**src/rtl/eth_tx_sched.sv**
```systemverilog
// eth_tx_sched: arbitrates eth_tx between ARP reply, ARP request and UDP,
// resolves the peer MAC with timed ARP retries, enforces IFG and watchdog.
module eth_tx_sched #(
  parameter int unsigned IFG_CYCLES  = 12,
  parameter int unsigned ARP_TIMEOUT = 125000000,
  parameter int unsigned ARP_RETRIES = 3,
  parameter int unsigned TX_TIMEOUT  = 4096
) (
  input  logic       aclk,
  input  logic       aresetn,
  input  logic       arp_resp_req,
  input  logic       mac_valid,
  input  logic       udp_req,
  input  logic       tx_done,
  output logic       arp_resp_ack,
  output logic       arp_tx_start,
  output logic       arp_oper,
  output logic       udp_tx_en,
  output logic       udp_tx_start,
  output logic       arp_fail,
  output logic       tx_err,
  output logic [1:0] retry_cnt
);

  typedef enum logic [2:0] {
    IDLE, ARP_RESP, ARP_RQ, UDP, GAP
  } state_t;

  typedef enum logic [1:0] {
    R_IDLE, R_WAIT, R_BACKOFF
  } rstate_t;

  localparam logic [31:0] LP_TMO   = 32'(ARP_TIMEOUT);
  localparam logic [31:0] LP_IFG_L = 32'(IFG_CYCLES - 1);
  localparam logic [31:0] LP_WD_L  = 32'(TX_TIMEOUT - 1);
  localparam logic [1:0]  LP_RET   = 2'(ARP_RETRIES);

  state_t      r_state, w_state_nx;
  logic [31:0] r_cnt, w_cnt_nx;
  logic        w_ack_nx, w_arp_st_nx, w_oper_nx;
  logic        w_en_nx, w_udp_st_nx, w_err_nx;
  logic        w_grant_rq, w_frame_end, w_rq_end;

  rstate_t     r_rstate, w_rstate_nx;
  logic        r_rq_pending, w_rqp_nx;
  logic [31:0] r_tmr, w_tmr_nx;
  logic        r_arm, w_arm_nx;
  logic [1:0]  w_retry_nx;
  logic        w_fail_nx;
  logic        w_expire;

  // r_cnt is the watchdog inside a frame and the gap counter in GAP
  always_comb begin
    w_state_nx  = r_state;
    w_cnt_nx    = r_cnt;
    w_ack_nx    = 1'b0;
    w_arp_st_nx = 1'b0;
    w_oper_nx   = arp_oper;
    w_en_nx     = udp_tx_en;
    w_udp_st_nx = 1'b0;
    w_err_nx    = 1'b0;
    w_grant_rq  = 1'b0;
    w_frame_end = 1'b0;
    unique case (r_state)
      IDLE: begin
        w_cnt_nx = '0;
        if (arp_resp_req) begin
          w_state_nx  = ARP_RESP;
          w_ack_nx    = 1'b1;
          w_arp_st_nx = 1'b1;
          w_oper_nx   = 1'b0;
        end else if (r_rq_pending && !mac_valid) begin
          w_state_nx  = ARP_RQ;
          w_arp_st_nx = 1'b1;
          w_oper_nx   = 1'b1;
          w_grant_rq  = 1'b1;
        end else if (udp_req && mac_valid) begin
          w_state_nx  = UDP;
          w_udp_st_nx = 1'b1;
          w_en_nx     = 1'b1;
        end
      end
      ARP_RESP, ARP_RQ, UDP: begin
        if (tx_done || r_cnt == LP_WD_L) begin
          w_frame_end = 1'b1;
          w_state_nx  = GAP;
          w_cnt_nx    = '0;
          w_oper_nx   = 1'b0;
          w_en_nx     = 1'b0;
          w_err_nx    = !tx_done;
        end else begin
          w_cnt_nx = r_cnt + 32'd1;
        end
      end
      GAP: begin
        if (r_cnt == LP_IFG_L) begin
          w_state_nx = IDLE;
          w_cnt_nx   = '0;
        end else begin
          w_cnt_nx = r_cnt + 32'd1;
        end
      end
      default: begin
        w_state_nx = IDLE;
        w_cnt_nx   = '0;
      end
    endcase
  end

  always_ff @(posedge aclk or negedge aresetn) begin
    if (!aresetn) begin
      r_state      <= IDLE;
      r_cnt        <= '0;
      arp_resp_ack <= 1'b0;
      arp_tx_start <= 1'b0;
      arp_oper     <= 1'b0;
      udp_tx_en    <= 1'b0;
      udp_tx_start <= 1'b0;
      tx_err       <= 1'b0;
    end else begin
      r_state      <= w_state_nx;
      r_cnt        <= w_cnt_nx;
      arp_resp_ack <= w_ack_nx;
      arp_tx_start <= w_arp_st_nx;
      arp_oper     <= w_oper_nx;
      udp_tx_en    <= w_en_nx;
      udp_tx_start <= w_udp_st_nx;
      tx_err       <= w_err_nx;
    end
  end

  assign w_rq_end = w_frame_end && (r_state == ARP_RQ);
  // the timer is only meaningful once armed; it "reaches 0" on its 1 -> 0 step
  assign w_expire = r_arm && (r_tmr == 32'd1);

  always_comb begin
    w_rstate_nx = r_rstate;
    w_rqp_nx    = r_rq_pending && !w_grant_rq;
    w_retry_nx  = retry_cnt;
    w_tmr_nx    = (r_tmr != 32'd0) ? r_tmr - 32'd1 : r_tmr;
    w_arm_nx    = r_arm;
    w_fail_nx   = 1'b0;
    unique case (r_rstate)
      R_IDLE: begin
        if (udp_req && !mac_valid) begin
          w_rstate_nx = R_WAIT;
          w_rqp_nx    = 1'b1;
          w_retry_nx  = 2'd1;
          w_arm_nx    = 1'b0;
        end
      end
      R_WAIT: begin
        if (mac_valid) begin
          w_rstate_nx = R_IDLE;
          w_rqp_nx    = 1'b0;
          w_retry_nx  = 2'd0;
          w_arm_nx    = 1'b0;
        end else if (w_rq_end) begin
          w_tmr_nx = LP_TMO;
          w_arm_nx = 1'b1;
        end else if (w_expire) begin
          w_arm_nx = 1'b0;
          if (retry_cnt < LP_RET) begin
            w_rqp_nx   = 1'b1;
            w_retry_nx = retry_cnt + 2'd1;
          end else begin
            w_fail_nx   = 1'b1;
            w_rstate_nx = R_BACKOFF;
            w_retry_nx  = 2'd0;
            w_tmr_nx    = LP_TMO;
            w_arm_nx    = 1'b1;
          end
        end
      end
      R_BACKOFF: begin
        if (w_expire) begin
          w_rstate_nx = R_IDLE;
          w_arm_nx    = 1'b0;
        end
      end
      default: begin
        w_rstate_nx = R_IDLE;
        w_arm_nx    = 1'b0;
      end
    endcase
  end

  always_ff @(posedge aclk or negedge aresetn) begin
    if (!aresetn) begin
      r_rstate     <= R_IDLE;
      r_rq_pending <= 1'b0;
      r_tmr        <= '0;
      r_arm        <= 1'b0;
      retry_cnt    <= '0;
      arp_fail     <= 1'b0;
    end else begin
      r_rstate     <= w_rstate_nx;
      r_rq_pending <= w_rqp_nx;
      r_tmr        <= w_tmr_nx;
      r_arm        <= w_arm_nx;
      retry_cnt    <= w_retry_nx;
      arp_fail     <= w_fail_nx;
    end
  end

endmodule

```
**config.mk**
```make
export PLATFORM = asap7
export DESIGN_NAME = eth_tx_sched
export DESIGN_NICKNAME = d
export VERILOG_FILES = /design/src/rtl/eth_tx_sched.sv
export SDC_FILE = /design/constraint.sdc
export NUM_CORES = 1
export LEC_CHECK = 0
export BUFFER_PORTS_ARGS = -buffer_cell BUFx2_ASAP7_75t_R
export CELL_PAD_IN_SITES_DETAIL_PLACEMENT = 0
export CELL_PAD_IN_SITES_GLOBAL_PLACEMENT = 2
export CORE_ASPECT_RATIO = 2
export CORE_MARGIN = 1
export CORE_UTILIZATION = 40
export CORNER = BC
export DETAILED_ROUTE_END_ITERATION = 12
export HOLD_SLACK_MARGIN = 12.0
export PLACE_DENSITY_LB_ADDON = 0.05
export SYNTH_ARGS = -nofsm -noshare
export SYNTH_HDL_FRONTEND = slang
export SYNTH_SLANG_ARGS = --single-unit
```
**constraint.sdc**
```tcl
# times in ps, capacitances in fF
create_clock -name aclk -period 250 [get_ports aclk]
set_input_delay 25 -clock aclk [delete_from_list [all_inputs] [get_ports aclk]]
set_output_delay 25 -clock aclk [all_outputs]
set_load 0.5 [all_outputs]
```
==> results.ini, run 1 <==
[clock_network]
htree_levels=3
cts_sinks=80
numCtsBuffers=9
cts_resized=0
clk_latency_ps=49
cts_tree=built
cts-root-buf=BUFx4
clkTransAtPathRegs_ps=20
clockBufferDepth=2

[layout]
seq_area_um2=30.3
synthToLayoutAreaGrowth_pct=23.4
drive_gt1_frac=0.308
multiInputGateArea_um2=29.6
nNetsFinal=563
nFillCells=843
insertedDiodeCount=0
fin_cells=690
final_util=0.506
finalInstanceArea_um2=76.6

[setup_path]
cp-end-kind=register
r2r-start=r_tmr[19]
crit_buf_inv=1
path_delay_family=simple AND/OR/NAND/NOR gates
crit_chain=AND4x1 -> AND5x1 -> AND5x1 -> NAND2x1 -> AO21x1 -> BUFx3 -> OA211x2
worst-path-max-fanout=13
max_stage_delay_ps=49
cp.required_ps=293
cp_common_cell=AND5x1
r2r_setup_slack_ps=6
crit_path_start_kind=register
r2r_end=r_tmr[9]
arrival_ps=287
crit_path_top_delay_cell=DFFASRHQNx1
reg2reg_depth=7
worstSetupPathType=register to register

[placed_design]
dpl_cell_area_um2=73.5
port_buffers=14
hpwl_um=949
dp_cells=658
gp_congestion=0.534

[synth]
yosys_most_used_dff=DFFASRHQNx1
synthesis.area_um2=62.0
ys_seq_area_frac=0.489
synth_async_sr_flop_share=1.00
synthDistinctLibCells=35
syn_avg_cell_area_um2=0.154
syn-instance-count=403
synth-warning-count=1
yosys_register_bits=80

[global_routing]
grt_max_degree=37
grt_pass1_wl_um=2010
grt_pass1_vias=4193
overflow=0
gr-usage-all-layers=0.0765

[routing]
num_vias=4201
wl_m3_um=786
wl_m2_um=392
wl_m4_um=39
drtPass1Iterations=3
postRouteAntennaNets=0
top_layer=M5
initialDrtViolationCount=100
wl_per_cell_um=1.81
avgViaCountPerCell=6.09
wl_um=1250
drcViolationCount=0

[floorplan]
dieHeight_um=19.6
die_w_um=10.8
ioPinCount=15
initial_utilization=0.410
die_area_um2=212
core_um2=151
floorplan.rows=64

[sta]
fin_crit_ps=244
slew_headroom=0.766
skew_ps=3.72
final_hold_viol_count=0
setup_viol=0
worst-slew-pin-transition_ps=74.8
rsz0062_at_grt=yes
setup_tns_ps=0
timing.final.crit_share=0.975
slew_viol_final=0
fmax_mhz=4100

[flow_run]
cap_violations=0

[hold_path]
hold_path_class=input pin to async pin

[power]
p_leak_nw=42.5
ir_drop_uv=3150
powerDensity_mw_per_mm2=9170

[status]
outcome=finished clean

kinds of logic after synthesis:
group,share of synthesized area
simple gates,0.314
xor+xnor,0.0545
flops,0.489
other cells,0.000705
buf+inv,0.0355
compound gates,0.106
metrics by stage:
stage,total power [mW],setup WS [ps],hold slack (ps)
finish,0.702,6.16,17.3
floorplan,0.356,-14.7,8.10
global placement,0.376,9.63,37.8
detailed placement,0.376,8.01,37.7
CTS,0.710,4.43,17.4
global route,0.725,-0.274,16.5
cells in the mapped netlist (11+ instances only):
cell type | instances | share of area
AND3x1 | 52 | 0.073
XNOR2x2 | 12 | 0.031
DFFASRHQNx1 | 80 | 0.49
NAND2x1 | 37 | 0.052
AOI21x1 | 11 | 0.021
AO21x1 | 13 | 0.018
OR2x2 | 11 | 0.016
NOR2x1 | 16 | 0.023
AND2x2 | 18 | 0.025
AND4x1 | 23 | 0.038
INVx1 | 27 | 0.019
OR3x1 | 12 | 0.017
worst reg2reg max path, stage delays in order, from the launching register on:
cell,delay [ps]
DFFASRHQNx1,49
AND4x1,33
AND5x1,37
AND5x1,33
NAND2x1,12
AO21x1,20
BUFx3,21
OA211x2,34
routing by layer:
| metal | vias up | GRT usage |
|---|---|---|
| M1 | 1645 | - |
| M3 | 99 | 0.189 |
| M4 | 30 | 0.0147 |
| M6 | 0 | 0 |
| M7 | - | 0 |
| M2 | 2427 | 0.135 |
| M5 | 0 | 0.0247 |
final cells by class:
class                           instances  area share
Clock inverter                          4     0.00400
Timing Repair Buffer                   76      0.0832
Multi-Input combinational cell        283       0.387
Tap cell                              128      0.0488
Inverter                               27      0.0154
Clock buffer                           12      0.0196
Tie cell                               80      0.0457
Sequential cell                        80       0.396
what timing repair did:
action	CTS	global route
hold buffers	13	0
setup endpoints to repair	0	3
hold endpoints to repair	30	0
setup buffers	0	3
sequential cells by signal, summed over array words and instances, names as in the netlist:
register,count
tx_err,1
arp_fail,1
r_arm,1
udp_tx_start,1
r_cnt,32
arp_resp_ack,1
r_state,3
r_rq_pending,1
retry_cnt,2
arp_oper,1
r_tmr,32
udp_tx_en,1
r_rstate,2
arp_tx_start,1
cell usage in the layout, fill, tap and decap left out, types with 11 or more instances in the layout:
| master | netlist | final |
|---|---|---|
| NOR2x1 | 16 | 16 |
| INVx1 | 27 | 27 |
| AND4x1 | 23 | 23 |
| AOI21x1 | 11 | 11 |
| TIEHIx1 | 1 | 80 |
| AO21x1 | 13 | 13 |
| BUFx2 | 10 | 27 |
| BUFx3 | 0 | 47 |
| AND3x1 | 52 | 52 |
| DFFASRHQNx1 | 80 | 80 |
| AND2x2 | 18 | 18 |
| NAND2x1 | 37 | 37 |
| XNOR2x2 | 12 | 12 |
| OR2x2 | 11 | 11 |
| OR3x1 | 12 | 12 |
where the power goes:
| part | total, mW | switching [mW] | internal, mW |
|---|---|---|---|
| Clock | 0.332 | 0.175 | 0.157 |
| Sequential | 0.310 | 0.00434 | 0.305 |
| Combinational | 0.0600 | 0.0408 | 0.0191 |
| Total | 0.702 | 0.220 | 0.482 |
worst max path at each step:
stage / slack, ps / depth (start not counted) / to / from
floorplan: -15 / 8 / r_cnt[27] / r_cnt[1]
global placement: 10 / 7 / r_cnt[31] / r_cnt[1]
detailed placement: 8 / 7 / r_cnt[21] / r_cnt[1]
CTS: 4 / 7 / r_tmr[9] / r_tmr[27]
global route: -0.3 / 7 / r_cnt[21] / r_cnt[1]
finish: 6 / 7 / r_tmr[9] / r_tmr[19]
Power figures use the tool's default switching activity.
==> run 2: changes to the inputs <==
--- a/config.mk
+++ b/config.mk
@@ -8,10 +8,10 @@
 export BUFFER_PORTS_ARGS = -buffer_cell BUFx2_ASAP7_75t_R
 export CELL_PAD_IN_SITES_DETAIL_PLACEMENT = 0
 export CELL_PAD_IN_SITES_GLOBAL_PLACEMENT = 2
-export CORE_ASPECT_RATIO = 2
 export CORE_MARGIN = 1
 export CORE_UTILIZATION = 40
 export CORNER = BC
+export CTS_BUF_LIST = BUFx8_ASAP7_75t_R BUFx16f_ASAP7_75t_R
 export DETAILED_ROUTE_END_ITERATION = 12
 export HOLD_SLACK_MARGIN = 12.0
 export PLACE_DENSITY_LB_ADDON = 0.05
==> constraint.sdc (replaced) <==
# times in ps, capacitances in fF
create_clock -name aclk -period 210 [get_ports aclk]
set_input_delay 21 -clock aclk [delete_from_list [all_inputs] [get_ports aclk]]
set_output_delay 21 -clock aclk [all_outputs]
set_load 0.5 [all_outputs]
==> run 2 against run 1 <==
  * The run now ends with setup timing unresolved
  * Utilization up 6.3 points
  * Wire length grew 1.4%
  * Flip-flop and latch count did not move
  * Combinational power increased by 28%
  * Die area decreased by 1.4%
  * Sequential share of layout area is 4.3 points lower
  * Design area rose by 12%
  * Sequential power rose by 20%
  * Global-route usage is essentially flat
  * Clock skew down 0.81 ps
  * Critical endpoint is now r_cnt[31]
==> results.ini, run 2 (synthesized netlist as in run 1, its figures left out) <==
[layout]
seq_area_um2=30.3  ; unchanged
insertedDiodeCount=0  ; unchanged
nFillCells=813  ; was 843
multiInputGateArea_um2=32.0  ; was 29.6 µm²
final_cell_mix=BUFx3, DFFASRHQNx1, TIEHIx1  ; was DFFASRHQNx1, TIEHIx1, AND3x1
synthToLayoutAreaGrowth_pct=38.5  ; was 23.4%
nNetsFinal=641  ; was 563
top_regs=r_cnt: 32 flops, r_tmr: 32 flops, r_state: 3 flops  ; unchanged
final_common_cell=BUFx3
drive_gt1_frac=0.430  ; was 0.308

[setup_path]
worst-path-max-fanout=6  ; was 13
cp-end-kind=register  ; unchanged
path_delay_family=simple AND/OR/NAND/NOR gates  ; unchanged
crit_buf_inv=1  ; unchanged
cp.required_ps=237  ; was 293 ps
r2r-start=r_cnt[2]  ; was r_tmr[19]
crit_chain=OR5x1 -> OR3x2 -> OR5x1 -> BUFx6f -> OR5x1 -> XNOR2x1 -> AOI21x1  ; was AND4x1 -> AND5x1 -> AND5x1 -> NAND2x1 -> AO21x1 -> BUFx3 -> OA211x2
r2r_end=r_cnt[31]  ; was r_tmr[9]
crit_path_start_kind=register  ; unchanged
reg2reg_depth=7  ; unchanged
r2r_setup_slack_ps=-32  ; was 6 ps
worstSetupPathType=register to register  ; unchanged
cp_common_cell=OR5x1  ; was AND5x1
crit_path_top_delay_cell=DFFASRHQNx1  ; unchanged
arrival_ps=269  ; was 287 ps
max_stage_delay_ps=43  ; was 49 ps

[power]
sequentialPowerShare=0.416  ; was 0.441
power.internal_mw=0.620  ; was 0.482 mW
ir_drop_uv=5810  ; was 3150 µV
powerDensity_mw_per_mm2=10400  ; was 9170 mW/mm²
p_leak_nw=58.5  ; was 42.5 nW
sw_frac_of_total=0.305  ; was 0.314
clockPowerShare=0.498  ; was 0.473
power_mw=0.893  ; was 0.702 mW
p_comb_frac=0.086  ; was 0.085
netSwitchingPower_mw=0.272  ; was 0.220 mW

[sta]
worst-slew-pin-transition_ps=87.5  ; was 74.8 ps
timing.final.crit_share=1.15  ; was 0.975
hold_ws_ps=15.0  ; was 17.3 ps
fmax_mhz=4120  ; was 4100 MHz
fin_crit_ps=242  ; was 244 ps
slew_viol_final=0  ; unchanged
setup_viol=44  ; was 0
skew_ps=2.91  ; was 3.72 ps
final_hold_viol_count=0  ; unchanged
slew_headroom=0.727  ; was 0.766
final.setup.worst_slack_ps=-32.5  ; was 6.16 ps
setup_tns_ps=-415  ; was 0 ps
rsz0062_at_grt=yes  ; unchanged

[floorplan]
floorplan.rows=45  ; was 64
dieHeight_um=14.5  ; was 19.6 µm
ioPinCount=15  ; unchanged
initial_utilization=0.411  ; was 0.410
die_w_um=14.5  ; was 10.8 µm
core_um2=151  ; about the same
die_area_um2=209  ; was 212 µm²

[clock_network]
htree_levels=3  ; unchanged
cts_tree=built  ; unchanged
clockBufferDepth=2  ; unchanged
cts_sinks=80  ; unchanged
clk_latency_ps=42  ; was 49 ps
clkTransAtPathRegs_ps=13  ; was 20 ps
numCtsBuffers=9  ; unchanged
cts-root-buf=BUFx8  ; was BUFx4

[status]
outcome=complete, but fails checks  ; was finished clean
violations=setup timing

[routing]
drtPass1Iterations=3  ; unchanged
num_vias=4626  ; was 4201
wl_m2_um=508  ; was 392 µm
wl_per_cell_um=1.74  ; was 1.81 µm
avgViaCountPerCell=6.35  ; was 6.09
postRouteAntennaNets=0  ; unchanged
wl_m4_um=57  ; was 39 µm
wl_um=1270  ; was 1250 µm
drcViolationCount=0  ; unchanged
wl_m3_um=673  ; was 786 µm
initialDrtViolationCount=99  ; was 100

[hold_path]
hold_path_class=input pin to register  ; was input pin to async pin
hold_depth=3
whs_endpoint=udp_tx_start
worstHoldStart=mac_valid

[placed_design]
hpwl_um=890  ; was 949 µm
dp_slack_ps=-31.2  ; was 8.01 ps
port_buffers=14  ; unchanged
gp_congestion=0.538  ; was 0.534

[flow_run]
cap_violations=0  ; unchanged

[global_routing]
grt_max_degree=32  ; was 37
grt_pass1_vias=4362  ; was 4193
grt_pass1_wl_um=2070  ; was 2010 µm
gr-usage-all-layers=0.0765  ; about the same
overflow=0  ; unchanged

## run 2: cell count changes in the layout (fill, tap and decap cells not counted), moves of 7 or more
| cell | delta |
|---|---|
| NAND2x2 | +7 |
| NAND2x1 | -7 |
| BUFx4 | -9 |
| AND2x4 | +8 |
| BUFx6f | +17 |
| BUFx3 | +61 |
| BUFx8 | +8 |
| AND2x2 | -8 |
## run 2: worst max path at each step
| stage | from | end | slack [ps] | cells past startpoint |
|---|---|---|---|---|
| final | r_cnt[2] | r_cnt[31] | -32 | 7 |
| after global routing | r_cnt[2] | r_cnt[31] | -39 | 7 |
| after CTS | r_cnt[2] | r_cnt[31] | -33 | 7 |
| after detailed placement | r_cnt[2] | r_cnt[21] | -31 | 7 |
| after global placement | r_cnt[1] | r_cnt[31] | -29 | 7 |
| after floorplan | r_cnt[1] | r_cnt[27] | -55 | 8 |
## run 2: timing repair
action                     4_1_cts  5_1_grt
setup buffers                   15        4
setup endpoints to repair       67       69
resized for setup               28       15
pin swaps                       28       35
hold buffers                    11        0
hold endpoints to repair        30        0
gates cloned                     3        1
## run 2: per-stage QoR
stage	instance area, µm²	util	instances
floorplan	66.4	-	482
global placement	78.5	0.520	680
detailed placement	78.5	0.520	680
CTS	84.4	0.559	724
global route	85.9	0.570	729
finish	85.9	0.570	729
## run 2: worst reg2reg max path: stages (launching register included)
cell and delay, ps:
DFFASRHQNx1 43, OR5x1 37, OR3x2 26, OR5x1 40, BUFx6f 21, OR5x1 32
XNOR2x1 19, AOI21x1 10
## run 2: layer usage
layer	part of all wire	track usage	vias up
M3	0.53	0.163	152
M4	0.045	0.0157	24
M5	0.021	0.0216	0
M2	0.40	0.172	2651
M1	-	-	1799
M7	0	0	-
M6	0	0	0
## run 2: cell type report
cell class	count	share of cell area
Timing Repair Buffer	153	0.164
Tap cell	90	0.0305
Tie cell	80	0.0407
Clock buffer	10	0.0204
Inverter	27	0.0139
Sequential cell	80	0.353
Clock inverter	5	0.00458
Multi-Input combinational cell	284	0.373
## run 2: power by group through the flow
stage / clock network [mW] / registers, mW / logic [mW]
floorplan: 0 / 0.379 / 0.0440
global placement: 0 / 0.380 / 0.0702
detailed placement: 0 / 0.380 / 0.0705
CTS: 0.452 / 0.371 / 0.0757
global route: 0.469 / 0.371 / 0.0816
finish: 0.445 / 0.371 / 0.0765
